## src/rtl/rsqrt_fp_pkg.sv

```systemverilog
// Shared definitions for the float32 reciprocal-square-root wrapper:
// operand classes, float32 field layout, special encodings and the
// 1/sqrt(2) constant used for odd exponents.
package rsqrt_fp_pkg;

  localparam int FP_W     = 32;
  localparam int FRAC_W   = 23;
  localparam int EXP_W    = 8;
  localparam int EXP_LSB  = 23;
  localparam int SIGN_BIT = 31;

  localparam int          BIAS = 127;
  localparam logic [31:0] QNAN = 32'h7FC00000;
  localparam logic [31:0] PINF = 32'h7F800000;
  localparam logic [31:0] NINF = 32'hFF800000;

  // 1/sqrt(2) in 0.24 unsigned fixed point
  localparam logic [23:0] INV_SQRT2 = 24'hB504F3;

  typedef enum logic [2:0] {
    CLS_NORMAL = 3'd0,
    CLS_ZERO   = 3'd1,
    CLS_NEG    = 3'd2,
    CLS_NAN    = 3'd3,
    CLS_INF    = 3'd4
  } fp_class_t;

  // Per-operand sideband carried alongside the core pipeline
  typedef struct packed {
    logic              valid;
    logic signed [7:0] k;
    logic              r;
    fp_class_t         cls;
    logic              sign;
  } sideband_t;

  localparam int SB_W = $bits(sideband_t);

  // Denormals fall into CLS_ZERO (flush to zero); -inf is treated as a
  // negative operand.
  function automatic fp_class_t classify(input logic [31:0] f);
    logic [7:0]  ex;
    logic [22:0] fr;
    ex = f[EXP_LSB +: EXP_W];
    fr = f[FRAC_W-1:0];
    if (ex == 8'd0)
      return CLS_ZERO;
    if (ex == 8'hFF) begin
      if (fr != 23'd0)
        return CLS_NAN;
      return f[SIGN_BIT] ? CLS_NEG : CLS_INF;
    end
    if (f[SIGN_BIT])
      return CLS_NEG;
    return CLS_NORMAL;
  endfunction

endpackage

```

## src/rtl/rsqrt_sideband_delay.sv

```systemverilog
// CE-gated shift register that carries the sideband word in step with the
// mantissa core. Synchronous active-low clear empties every stage.
module rsqrt_sideband_delay #(
  parameter int W     = 14,
  parameter int DEPTH = 6
) (
  input  logic         CLK,
  input  logic         nRST,
  input  logic         CE,
  input  logic [W-1:0] din,
  output logic [W-1:0] dout
);

  generate
    for (genvar gi = 0; gi < DEPTH; gi++) begin : g_stage
      logic [W-1:0] data_reg;
      if (gi == 0) begin : g_first
        // first stage captures the freshly unpacked sideband
        always_ff @(posedge CLK) begin
          if (!nRST)
            data_reg <= '0;
          else if (CE)
            data_reg <= din;
        end
      end else begin : g_next
        // later stages advance one step per enabled cycle
        always_ff @(posedge CLK) begin
          if (!nRST)
            data_reg <= '0;
          else if (CE)
            data_reg <= g_stage[gi-1].data_reg;
        end
      end
    end
  endgenerate

  assign dout = g_stage[DEPTH-1].data_reg;

endmodule

```

## src/rtl/rsqrt_fp32_wrap.sv

```systemverilog
// Float32 front/back end around the mantissa rsqrt core. The front end
// unpacks the operand and drives the core; the sideband (exponent half,
// parity, class, sign) rides a matched delay line; P1 applies 1/sqrt(2)
// for odd exponents, P2 normalises, rounds to nearest even and packs.
module rsqrt_fp32_wrap #(
  parameter int             CORE_LAT  = 6,
  parameter int             WLM       = 24,
  parameter logic [WLM-1:0] INV_SQRT2 = rsqrt_fp_pkg::INV_SQRT2
) (
  input  logic           CLK,
  input  logic           nRST,
  input  logic           CE,
  input  logic           in_valid,
  input  logic [31:0]    in_float,
  output logic [WLM-1:0] core_din,
  output logic           core_ce,
  input  logic [WLM-1:0] core_dout,
  output logic           out_valid,
  output logic [31:0]    out_float,
  output logic           flag_invalid,
  output logic           flag_divzero
);
  import rsqrt_fp_pkg::*;

  // Product is 2.(PW-2): bit ONE_BIT is the units position
  localparam int PW      = 2 * WLM;
  localparam int ONE_BIT = PW - 2;
  localparam int SIG_LSB = ONE_BIT - FRAC_W;

  logic signed [8:0]  e_unb;
  sideband_t          sb_in, sb_out, p1_sb_reg;
  logic [SB_W-1:0]    sb_out_w;
  logic [PW-1:0]      prod_next, p1_prod_reg;

  logic               is_one, guard, sticky, round_up;
  logic [PW-1:0]      norm;
  logic [23:0]        sig;
  logic [24:0]        sig_rnd;
  logic signed [9:0]  k_ext, exp_b;
  logic [31:0]        res_next;
  logic               inv_next, dz_next;
  logic               out_valid_reg, flag_invalid_reg, flag_divzero_reg;
  logic [31:0]        out_float_reg;
  logic               unused_bits;

  assign core_din = {1'b1, in_float[FRAC_W-1:0]};
  assign core_ce  = CE;

  // Unbiased exponent; k = floor(e/2) via arithmetic shift, r = e & 1
  assign e_unb = $signed({1'b0, in_float[EXP_LSB +: EXP_W]}) - 9'sd127;

  // unpack the operand into its sideband word
  always_comb begin
    sb_in       = '0;
    sb_in.valid = in_valid;
    sb_in.k     = 8'(e_unb >>> 1);
    sb_in.r     = e_unb[0];
    sb_in.cls   = classify(in_float);
    sb_in.sign  = in_float[SIGN_BIT];
  end

  rsqrt_sideband_delay #(
    .W     (SB_W),
    .DEPTH (CORE_LAT)
  ) u_sideband_delay (
    .CLK  (CLK),
    .nRST (nRST),
    .CE   (CE),
    .din  (sb_in),
    .dout (sb_out_w)
  );

  assign sb_out = sideband_t'(sb_out_w);

  // odd exponents fold the leftover sqrt(2) into the mantissa
  always_comb begin
    prod_next = '0;
    if (sb_out.r)
      prod_next = PW'(core_dout) * PW'(INV_SQRT2);
    else
      prod_next = {core_dout, {WLM{1'b0}}};
  end

  // P1 register: scaled mantissa plus its sideband
  always_ff @(posedge CLK) begin
    if (!nRST) begin
      p1_sb_reg   <= '0;
      p1_prod_reg <= '0;
    end else if (CE) begin
      p1_sb_reg   <= sb_out;
      p1_prod_reg <= prod_next;
    end
  end

  // normalise into [1,2), round to nearest even, pack; specials override
  always_comb begin
    is_one   = p1_prod_reg[ONE_BIT];
    norm     = is_one ? p1_prod_reg : (p1_prod_reg << 1);
    sig      = norm[ONE_BIT -: 24];
    guard    = norm[SIG_LSB-1];
    sticky   = |norm[SIG_LSB-2:0];
    round_up = guard & (sticky | sig[0]);
    sig_rnd  = {1'b0, sig} + {24'd0, round_up};
    k_ext    = {{2{p1_sb_reg.k[7]}}, p1_sb_reg.k};
    exp_b    = 10'sd127 - k_ext;
    if (!is_one)
      exp_b = exp_b - 10'sd1;
    // a rounding carry leaves the fraction zero and bumps the exponent
    if (sig_rnd[24])
      exp_b = exp_b + 10'sd1;
    res_next = {1'b0, exp_b[7:0], sig_rnd[22:0]};
    inv_next = 1'b0;
    dz_next  = 1'b0;
    case (p1_sb_reg.cls)
      CLS_ZERO: begin
        res_next = p1_sb_reg.sign ? NINF : PINF;
        dz_next  = 1'b1;
      end
      CLS_INF: begin
        res_next = 32'd0;
      end
      CLS_NEG, CLS_NAN: begin
        res_next = QNAN;
        inv_next = 1'b1;
      end
      default: ;
    endcase
  end

  // P2 register: packed result and flags, held while CE is low
  always_ff @(posedge CLK) begin
    if (!nRST) begin
      out_valid_reg    <= 1'b0;
      out_float_reg    <= 32'd0;
      flag_invalid_reg <= 1'b0;
      flag_divzero_reg <= 1'b0;
    end else if (CE) begin
      out_valid_reg    <= p1_sb_reg.valid;
      out_float_reg    <= res_next;
      flag_invalid_reg <= inv_next;
      flag_divzero_reg <= dz_next;
    end
  end

  assign out_valid    = out_valid_reg;
  assign out_float    = out_float_reg;
  assign flag_invalid = flag_invalid_reg;
  assign flag_divzero = flag_divzero_reg;

  // bits that are structurally dead after normalisation
  assign unused_bits = ^{norm[PW-1], sig_rnd[23], exp_b[9:8], p1_sb_reg.r};

endmodule

```

## config.mk

```make
export PLATFORM = ihp-sg13g2
export DESIGN_NAME = rsqrt_fp32_wrap
export DESIGN_NICKNAME = d
export VERILOG_FILES = /design/src/rtl/rsqrt_fp_pkg.sv /design/src/rtl/rsqrt_sideband_delay.sv /design/src/rtl/rsqrt_fp32_wrap.sv
export SDC_FILE = /design/constraint.sdc
export NUM_CORES = 1
export LEC_CHECK = 0
export BUFFER_PORTS_ARGS = -buffer_cell sg13g2_buf_1
export CORE_ASPECT_RATIO = 1.1
export CORE_UTILIZATION = 34
export CTS_CLUSTER_SIZE = 7
export DETAILED_ROUTE_END_ITERATION = 6
export GPL_TIMING_DRIVEN = 0
export PLACE_DENSITY = 0.57
export SLEW_MARGIN = 40
export SYNTH_ARGS = -nofsm -noshare
export SYNTH_HDL_FRONTEND = slang
export SYNTH_HIERARCHICAL = 1
export SYNTH_SLANG_ARGS = --single-unit
```

## constraint.sdc

```tcl
create_clock -name CLK -period 4.17 [get_ports CLK]
set_input_delay 0.6255 -clock CLK [delete_from_list [all_inputs] [get_ports CLK]]
set_output_delay 0.6255 -clock CLK [all_outputs]
set_load 0.01 [all_outputs]
```

Word level (Yosys, flattened, before mapping)
Cells that the tools add are included.

$mul: 1. Reductions and logical operators: 4. Bitwise operators: 2. Add/sub/neg operators: 5. Eq/ne operators: 5. Muxes and demuxes: 26.

Operator list (number): $pmux W32 S3 (1); $mux W47 (2); $mul A24 B24 Y47 const B (1); $mux W32 (1); $mux W3 (9); $add A24 B1 Y25 (1); $reduce_bool A23 Y1 (1); $reduce_or A22 Y1 (1); $mux W8 (2); $mux W1 (11); $sub A8 B7 Y9 const B (1); $add A8 B2 Y8 const B (1); $eq A8 B8 Y1 const B (1); $logic_not A8 Y1 (1); $sub A8 B2 Y8 const B (1); $sub A8 B8 Y8 const A (1); $eq A3 B2 Y1 const B (2); $eq A3 B1 Y1 const B (1); $eq A3 B3 Y1 const B (1); $reduce_or A2 Y1 (1); $and A1 B1 Y1 (1); $or A1 B1 Y1 (1).

Input port bits: 60. Output and inout bits: 60. Flip-flop bits (word level): 179. Logic and storage cells: 58.

Longest topological paths before layout
Gate-level depths: netlist of run 1.

Depth after elaboration: 10. Depth in mapped cells: 34. Depth with buffers taken out: 23.

Hierarchy
The synthesis of run 1 kept the hierarchy.

Modules (own cells, without submodules): rsqrt_fp32_wrap (cells each 4162, area each 44903.6 um^2, times used 1, sequential area each 4653.9 um^2); rsqrt_sideband_delay (cells each 272, area each 6891.1 um^2, times used 1, sequential area each 4115.1 um^2).

Worst setup path after synthesis of run 1
OpenSTA, ideal clock, no wires.

Kind: in2reg. Start point: in core_dout[10]. End point: reg p1_prod_reg[39]. Cell stages on the path: 27. Arrival time: 3.992 ns. Setup slack: 0.058 ns. Cells stage by stage: buf_16 nor2b_2 buf_8 xnor2_1 xor2_1 xnor2_1 a21oi_1 or4_1 a221oi_1 xnor2_1 xnor2_1 buf_2 xnor2_1 nor4_2 inv_2 o21ai_1 a21o_2 buf_8 a221oi_1 o21ai_1 a21oi_2 o21ai_1 a21oi_2 o21ai_1 xnor2_1 a21oi_2 nor2_2.

Cells in the longest elaborated chain, start to end: 2.

Ends and longest elaborated chain: start, declared (line rsqrt_fp32_wrap.sv:17) `input logic [WLM-1:0] core_dout,`; $mul A24 B24 Y47 (line rsqrt_fp32_wrap.sv:79) `prod_next = PW'(core_dout) * PW'(INV_SQRT2);`; $mux W47 (line rsqrt_fp32_wrap.sv:78) `if (sb_out.r)`; end signal, assigned (line rsqrt_fp32_wrap.sv:91) `p1_prod_reg <= prod_next;`; end, declared (line rsqrt_fp32_wrap.sv:33) `logic [PW-1:0] prod_next, p1_prod_reg;`.

Every way passes these cells. A chain may end at the register's enable or synchronous reset.

Worst setup path in the final report of run 1
Start point: in core_dout[2]. End point: reg p1_prod_reg[39].

Same word-level chain as after synthesis.

==> results.md, run 1 <==
* Clock Sink Count at 179
* RSZ-0062 raised after global routing: true
* Cells after Synth at 4434
* Row cnt at 107
* Largest net degree at the start of global routing at 17
* Detailed Place HPWL at between 100 and 150 mm
* Vias in the first global route at 33874
* Failing checks: fanout limit, setup timing
* Kind of critical path: input port to flip-flop
* Global router's overall resource usage at around an eighth
* Min setup slack post-route at -408 ps
* Clock share of power at roughly 15%
* Metal3 Usage GRT at between 10% and 20%
* Final Slew Violations at 0
* Most used cell, CP: buf_16
* Register bit total from synthesis at around 180
* Run status: finished with violations
* Psw at about 6.6 mW
* Power per cell area at 234 mW/mm^2
* Share of layout cells above drive strength 1 at between 10% and 20%
* Skew final at about 21 ps
* Sequential share of the synthesized area at roughly 17%
* Max-fanout violation count at 1
* First-pass GRT wire length at ~250 mm
* Worst vdd ir at 19.2 mV
* WHS at approximately 290 ps
* Critical-path top delay cell: and4_1
* CTS tree: done
* Avg Synthesized Cell Area at 11.7 um^2
* Starting Density at 34.5%
* Vias at 36308
* Final ANT Viol Nets at 0
* DR iter-0 viols at roughly 3200
* Critical Path AT at 4740 ps
* H-Tree Depth at 5
* Chip width at 407 um
* DRC Markers at 0
* N_diodes at 0
* Final Setup Violations at 19
* Slew @ Worst Pin at roughly 530 ps
* Final hold viol count at 0
* Vias per Instance at around 6.5
* # IOs at 120
* Filler Cells Inserted at 9418
* Metal3 wire length at between 70 and 80 mm
* CTS root buf: buf_16
* Area of the multi-input gates at around 0.038 mm^2
* Clock Latency Late Sink at ~300 ps
* Metal4 wire length at between 20 and 30 mm
* DP Cell Count at a little under 5000
* Core footprint at 0.150 mm^2
* Metal2 Track Usage GR at roughly 28%
* Top_reg_cell synth: dfrbpq_1
* Global route total overflow at 0
* Slew margin rel. at 79.0%
* Combinational share of power at approximately 70%
* YS warnings at 4
* Worst-path clk slew at ~20 ps
* CP Capture Type: flip-flop
* CP required at 4340 ps
* Fin crit share at 110%
* Tapcells at 0
* Internal Pwr Total at just over 9 mW
* Post-Layout Cell Count at between 5000 and 6000
* Area growth syn-to-layout at 30.2%
* Maxcap violations at 0
* Fmax at between 200 and 250 MHz
* CP max stage delay at 220 ps
* GR Util Metal4 at 3.61%
* Metal2 Wirelength at 78.3 mm
* Die height at roughly 440 um
* Seq. cell area at between 0.008 and 0.009 mm^2
* Routed WL at between 150 and 200 mm
* Wire length per cell at approximately 32 um
* Buffers on Ports at 88
* Sw frac at between 40% and 50%
* Largest register FFs at 70
* Global route hottest layer: Metal2
* Synthesized area at slightly above 0.05 mm^2
* Nets@finish at 5620
* Min Clock Period, post-route at around 4600 ps
* Clk buf depth at 3
* Routability Congestion at 0.565
* Peak fanout along the critical path at 7
* Unique masters post-synth at 39
* Initial antenna violation count at 0
* CP Launch Type: input port
* First-pass DRT Iterations at 6
* Worst min path class: flip-flop to flip-flop
* P_leak at about 5600 nW
* DIE AREA at approximately 0.18 mm^2
* Number of CTS-inserted buffers at 49
* Reg power frac at 15.2%
layout make-up:
cell class              count  share of cell area, %
plain buffers             564                   9.95
clock buffers              49                   3.29
clock inverters            13                  0.105
inverters                  99                  0.842
multi-input cells        3540                   56.2
flip-flops and latches    179                   13.0
tie cells                 180                   1.94
repair buffers            947                   14.7
Yosys cell counts, drive strengths merged (78+ instances only):
cell type / count / share of area [%]
xnor2: 378 / 11
or2: 78 / 1.4
nand2: 433 / 6.1
o21ai: 403 / 7.1
a21o: 126 / 3.1
a22oi: 123 / 2.6
dfrbpq: 179 / 17
nand2b: 90 / 1.6
nand3: 173 / 3.0
buf: 614 / 11
a21oi: 353 / 6.2
a221oi: 103 / 2.9
inv: 99 / 1.1
nor2: 379 / 5.3
mux2: 155 / 5.4
nor3: 95 / 1.7
and2: 207 / 3.6
xor2: 116 / 3.3
timing repair:
item	in CTS	in global routing
resized for setup	674	122
hold buffers	0	0
setup buffers	587	164
pin swaps	314	221
endpoints found under the setup margin	37	28
stage by stage:
stage	worst slack [ps]	TNS, ps	power [mW]	util, %	instance area [um^2]
global route	-714	-10510	16.9	44.9	67500
detailed placement	-2760	-66200	10.3	36.8	55300
global placement	-1240	-19890	10.2	35.8	53700
CTS	-233	-2570	15.0	44.2	66400
floorplan	57.8	0	8.32	-	53100
finish	-408	-5560	15.8	44.9	67500
layer usage:
metal | up-vias | share of wire, %
Metal5 | - | 1.2
Metal4 | 206 | 14
Metal2 | 16534 | 44
Metal3 | 2316 | 40
Metal1 | 17252 | -
critical path: cells and delay by family:
kind                   cells  cell delay (ps)
buffers and inverters     14             1270
XOR/XNOR                   8             1130
AO/OA/AOI/OAI              8              950
AND/OR/NAND/NOR            4              540
multiplexers               1              180
power by group through the flow:
stage | logic (mW) | clock network (mW) | registers, mW
after global routing | 12.0 | 2.48 | 2.39
after CTS | 10.3 | 2.40 | 2.39
after floorplan | 5.91 | 0 | 2.40
after global placement | 7.79 | 0 | 2.40
after detailed placement | 7.92 | 0 | 2.41
final | 11.0 | 2.37 | 2.39
kinds of logic after synthesis:
logic type | after synthesis | synth area share, %
compound gates | 1108 | 21.8
other cells | 2 | 0.0280
mux | 155 | 5.44
simple gates | 1783 | 30.1
buf+inv | 713 | 11.9
flops | 179 | 16.9
xor+xnor | 494 | 13.8
cell usage in the layout, fill, tap and decap left out, types with 13 or more instances in the layout:
master,netlist,routed
nand2_2,2,43
nor3_1,95,81
nand3b_1,36,36
and2_1,207,201
buf_1,434,1026
nand2b_1,90,87
nor4_2,1,24
buf_4,39,68
or2_1,78,76
a21o_1,125,118
nand2_1,431,390
a21oi_2,4,61
buf_2,113,237
o21ai_1,403,403
a21oi_1,349,292
a22oi_1,123,123
nand4_1,46,46
nand3_1,173,173
inv_1,95,98
inv_2,4,13
tiehi,2,180
nor2b_1,69,60
nor4_1,52,29
mux2_1,151,149
buf_8,19,97
buf_16,9,132
nor2_2,2,36
or3_1,31,31
a221oi_1,103,103
dfrbpq_1,179,179
nor3_2,0,14
and4_1,32,30
nor2_1,377,343
xor2_1,116,116
and3_1,48,45
xnor2_1,378,378
path summary, 6_finish.rpt:
path	start	end	slack, ps	cells after the start
hold reg to reg	p1_sb_reg[13]	out_valid	290	2
hold / removal	p1_sb_reg[13]	out_valid	290	2
setup reg to reg	p1_prod_reg[46]	out_float[30]	340	31
setup / recovery	core_dout[2]	p1_prod_reg[39]	-410	35
(Power assumes the default switching activity.)
==> inputs of run 2 (changes only) <==
--- a/config.mk
+++ b/config.mk
@@ -12,6 +12,7 @@
 export DETAILED_ROUTE_END_ITERATION = 6
 export GPL_TIMING_DRIVEN = 0
 export PLACE_DENSITY = 0.57
+export REMOVE_ABC_BUFFERS = 1
 export SLEW_MARGIN = 40
 export SYNTH_ARGS = -nofsm -noshare
 export SYNTH_HDL_FRONTEND = slang
==> run 2 against run 1 <==
  * The run still ends with fanout limit, setup timing unresolved
  * Design area is 9.5% lower
  * Critical path depth is 5 higher
  * Via count shrank 6.7%
  * Worst hold slack improved by 3.8 ps
  * Non-clock buffer count down 448
  * Total power is 8.6% lower
  * Critical path type unchanged
==> results.md, run 2 (synthesized netlist as in run 1, its figures left out) <==
* Run status: finished with violations
* Failing checks: fanout limit, setup timing
* Highest Signal Layer: Metal5
* Hold depth at 2
* DIE AREA at roughly 0.18 mm^2
* Min Clock Period, post-route at roughly 4400 ps
* Critical path launch point: core_dout[9]
* CP max stage delay at roughly 200 ps
* CP Launch Type: input port
* Initial antenna violation count at 1
* Clock Sink Count at between 150 and 200
* Core footprint at around 0.15 mm^2
* Design Area, Final at roughly 0.06 mm^2
* # IOs at 120
* CP required at about 4400 ps
* Nets@finish at approximately 5200
* Share of layout cells above drive strength 1 at between 10% and 20%
* Detailed Place HPWL at approximately 120 mm
* Routability Congestion at 0.492
* Clock Latency Late Sink at 310 ps
* Clk buf depth at 3
* DR iter-0 viols at between 2000 and 3000
* Final Setup Violations at 12
* First-pass GRT wire length at 227 mm
* Critical Path AT at about 4500 ps
* Worst min path class: flip-flop to flip-flop
* Seq. cell area at slightly below 0.009 mm^2
* First-pass DRT Iterations at 5
* Power per cell area at 236 mW/mm^2
* Worst-path clk slew at ~20 ps
* Vias per Instance at about 6.6
* CTS tree: done
* Critical R2R Launch: p1_prod_reg[46]
* Metal2 Wirelength at 72.9 mm
* WHS at about 300 ps
* Slew @ Worst Pin at between 400 and 500 ps
* Buffers on Ports at 118
* Area growth syn-to-layout at 17.9%
* Post-route setup TNS at -1460 ps
* Skew final at 24.0 ps
* Global route total overflow at 0
* Post-Layout Cell Count at approximately 5000
* DRC Markers at 0
* Worst vdd ir at 20.1 mV
* Peak fanout along the critical path at 8
* Vias at approximately 34000
* RSZ-0062 raised after global routing: true
* Fmax at 230 MHz
* Pre-CTS WS at -2040 ps
* Largest net degree at the start of global routing at 17
* CP Capture Type: flip-flop
* Max-fanout violation count at 1
* Number of CTS-inserted buffers at just under 50
* CTS root buf: buf_16
* DP Cell Count at ~4500
* R2r worst-path depth at 24
* Largest register FFs at 70
* Final hold viol count at 0
* Critical-path top delay cell: a221oi_1
* N_diodes at 0
* Placed inst area at between 0.05 and 0.06 mm^2
* Hold Startpoint: u_sideband_delay/dout[9]
* Maxcap violations at 0
* P_leak at 5870 nW
* Final core utilization at 40.7%
* Area of the multi-input gates at 0.0378 mm^2
* Routed WL at 156 mm
* Total power at roughly 14 mW
* Wire length per cell at ~31 um
* Global router's overall resource usage at approximately 11%
* Kind of critical path: input port to flip-flop
* Final ANT Viol Nets at 0
* Vias in the first global route at 31427
* Metal3 wire length at a little under 70 mm
* Metal4 wire length at 15.4 mm
* Die height at 444 um
* Most common cell after layout, fill and taps aside: buf_1
* Final Slew Violations at 0
* Slew margin rel. at between 80% and 90%
* Chip width at 407 um
* Starting Density at between 30% and 40%
* H-Tree Depth at 5
* Tapcells at 0
* Fin crit share at 104%
* Min setup slack post-route at -183 ps
* Filler Cells Inserted at 9786
* Most frequent cells in the layout: 715 x buf_1, 403 x o21ai_1, 399 x nand2_1
* Row cnt at about 110
## run 2: cell count changes in the layout (fill, tap and decap cells not counted), sizes merged
| cell | change |
|---|---|
| buf | -448 |
## run 2: area by class of cell
| type | instances | area share [%] |
|---|---|---|
| multi-input combinational | 3540 | 61.9 |
| inverter | 99 | 0.983 |
| timing repair buffer | 1063 | 16.9 |
| sequential | 179 | 14.4 |
| clock buffer | 49 | 3.64 |
| tie | 180 | 2.14 |
| clock inverter | 13 | 0.116 |
## run 2: power breakdown
group	switching, mW	internal, mW	total [mW]
clock network	0.705	1.71	2.42
registers	0.0208	2.37	2.40
logic	5.38	4.21	9.59
## run 2: worst paths after layout
| check | to | slack [ps] |
|---|---|---|
| worst max-delay path | p1_prod_reg[17] | -180 |
| worst min-delay path | k_ext[4] | 300 |
| worst max register to register | out_float[30] | 320 |
| worst min register to register | k_ext[4] | 300 |
## run 2: timing repair
item | CTS | global route
hold buffers | 0 | 0
setup endpoints to repair | 34 | 24
pin swaps | 276 | 233
resized for setup | 486 | 193
setup buffers | 466 | 168
## run 2: worst max-delay path, delay by kind of cell
family                    cells  cell delay, ps
AOI/OAI and AO/OA             4             600
xor gates and xnor gates      4             560
buffers and inverters        24            2000
muxes                         1             170
and+or+nand+nor               7             570
## run 2: layer usage
layer | global-route usage (%) | vias to the layer above
Metal5 | 0.109 | -
Metal4 | 1.13 | 46
Metal3 | 17.0 | 1844
Metal2 | 25.7 | 15640
Metal1 | - | 16340
==> inputs of run 3 (changes only) <==
--- a/config.mk
+++ b/config.mk
@@ -11,7 +11,7 @@
 export CTS_CLUSTER_SIZE = 7
 export DETAILED_ROUTE_END_ITERATION = 6
 export GPL_TIMING_DRIVEN = 0
-export PLACE_DENSITY = 0.57
+export PLACE_DENSITY = 0.55
 export REMOVE_ABC_BUFFERS = 1
 export SLEW_MARGIN = 40
 export SYNTH_ARGS = -nofsm -noshare
==> constraint.sdc (replaced) <==
create_clock -name CLK -period 4.3 [get_ports CLK]
set_input_delay 0.645 -clock CLK [delete_from_list [all_inputs] [get_ports CLK]]
set_output_delay 0.645 -clock CLK [all_outputs]
set_load 0.01 [all_outputs]
==> run 3 against run 2 <==
  * The flow still finishes with violations (fanout limit, setup timing)
  * Sequential share of layout area fell by 0.058 points
  * Routed wire length up 2.1%
  * Non-clock buffer count down 9
  * Via count is 0.48% higher
  * Global-route usage grew 0.052 points
  * Clock-buffer cell count unchanged
  * Critical path depth fell by 6
  * Cell count is 0.18% lower
  * Combinational power down 3.0%
  * Total power down 3.0%
  * Critical path type unchanged
  * Largest power group unchanged
==> results.md, run 3 (synthesized netlist as in run 1, its figures left out) <==
* DIE AREA at roughly 0.18 mm^2
* Run status: finished with violations
* Max-fanout violation count at 1
* Slew @ Worst Pin at between 400 and 500 ps
* Hold depth at 2
* Chip width at ~410 um
* Vias at roughly 34000
* Share of layout cells above drive strength 1 at about an eighth
* P_leak at around 6000 nW
* Hold Startpoint: u_sideband_delay/dout[8]
* Global route total overflow at 0
* CP max stage delay at between 200 and 300 ps
* Initial antenna violation count at 0
* Die height at 444 um
* Total power at around 14 mW
* CTS root buf: buf_16
* Most common cell after layout, fill and taps aside: buf_1
* Final hold viol count at 0
* Row cnt at 107
* Kind of critical path: input port to flip-flop
* Routability Congestion at roughly 0.48
* Hold buffer count at CTS at 0
* Design Area, Final at 0.0613 mm^2
* First-pass DRT Iterations at 5
* Detailed Place HPWL at between 100 and 150 mm
* Critical Path AT at between 4000 and 5000 ps
* First-pass GRT wire length at about 230 mm
* Vias per Instance at 6.65
* WHS Endpoint: k_ext[3]
* Slew margin rel. at 80.9%
* Wire length per cell at between 30 and 40 um
* Number of CTS-inserted buffers at 49
* CP Launch Type: input port
* RSZ-0062 raised after global routing: true
* CP Capture Type: flip-flop
* Critical R2R Launch: p1_prod_reg[46]
* CP required at 4470 ps
* Most used cell, CP: buf_16
* Largest net degree at the start of global routing at 17
* Final Setup Violations at 17
* Placed inst area at 0.0509 mm^2
* DP Cell Count at roughly 4500
* Maxcap violations at 0
* RR Endpoint: out_float[30]
* Worst vdd ir at 16.0 mV
* Buffers on Ports at ~120
* R2r worst-path depth at 25
* Starting Density at approximately 34%
* Peak fanout along the critical path at 6
* Post-Layout Cell Count at approximately 5100
* R2R setup slack at between 300 and 400 ps
* N_diodes at 0
* Crit path max-delay family: compound AO/OA/AOI/OAI gates
* Post-route setup TNS at -1950 ps
* Most frequent cells in the layout: 709 x buf_1, 403 x o21ai_1, 396 x nand2_1
* DRC Markers at 0
* Clock Latency Late Sink at 310 ps
* Power per cell area at roughly 230 mW/mm^2
* Core footprint at ~0.15 mm^2
* Area growth syn-to-layout at 18.4%
* H-Tree Depth at 5
* Clock Sink Count at 179
* CTS tree: done
* Worst-path clk slew at 30 ps
* Nets@finish at approximately 5200
* Tapcells at 0
* Min Clock Period, post-route at between 4000 and 5000 ps
* Buffer and inverter count on the worst path at 11
* Worst min path class: flip-flop to flip-flop
* # IOs at 120
* Final ANT Viol Nets at 0
* Global router's overall resource usage at 10.8%
* Min setup slack post-route at -284 ps
* Fmax at 218 MHz
* Failing checks: fanout limit, setup timing
* DR iter-0 viols at about 2900
* Clk buf depth at 3
* Fin crit share at 107%
* Vias in the first global route at 30800
* Critical-path top delay cell: a221oi_1
* Routed WL at around 160 mm
* Skew final at ~21 ps
* Final Slew Violations at 0
* Largest register FFs at 70
## run 3: cell types whose count changed in the layout (fill, tap and decap cells not counted), sizes merged
cell / previous run / this run
buf: 1112 / 1103
## run 3: what timing repair did
action / in CTS / in global routing
gates cloned: 0 / 0
resized for setup: 436 / 258
setup endpoints to repair: 34 / 24
setup buffers: 401 / 237
pin swaps: 232 / 260
## run 3: worst max-delay path by stage
stage,start,endpoint,depth (start not counted)
floorplan,core_dout[10],p1_prod_reg[39],23
global placement,CE,p1_prod_reg[43],7
detailed placement,core_dout[14],p1_prod_reg[39],26
CTS,core_dout[12],p1_prod_reg[45],31
global route,core_dout[5],p1_prod_reg[45],31
finish,core_dout[5],p1_prod_reg[35],34
## run 3: report_power, final
part	switching, mW	internal (mW)
logic	5.27	4.03
clock network	0.691	1.66
registers	0.0198	2.30
total	5.98	7.99
## run 3: cell type report
class / count / area, um^2
fillers: 9761 / 88900
repair buffers: 1054 / 10500
multi-input cells: 3540 / 37800
tie cells: 180 / 1310
flip-flops and latches: 179 / 8770
inverters: 99 / 593
clock buffers: 49 / 2220
clock inverters: 13 / 70.8
## run 3: metal layers
metal	routed length [um]	up-vias	track usage, %
Metal1	-	16338	-
Metal2	75300	15803	25.9
Metal3	68500	1838	17.1
Metal4	15300	52	1.12
Metal5	527	-	0.0735
## run 3: metrics by stage
stage | util, % | worst slack [ps] | hold slack [ps]
after floorplan | - | 226 | 275
after global placement | 32.2 | -5530 | 285
after detailed placement | 33.9 | -2000 | 289
after CTS | 38.8 | -35.9 | 222
after global routing | 40.8 | -456 | 237
final | 40.8 | -284 | 287
## run 3: tightest hold or removal path, cell delays in order, from the launching register on
cell	delay, ps
dfrbpq_1	170
nand2_1	40
a21oi_1	50
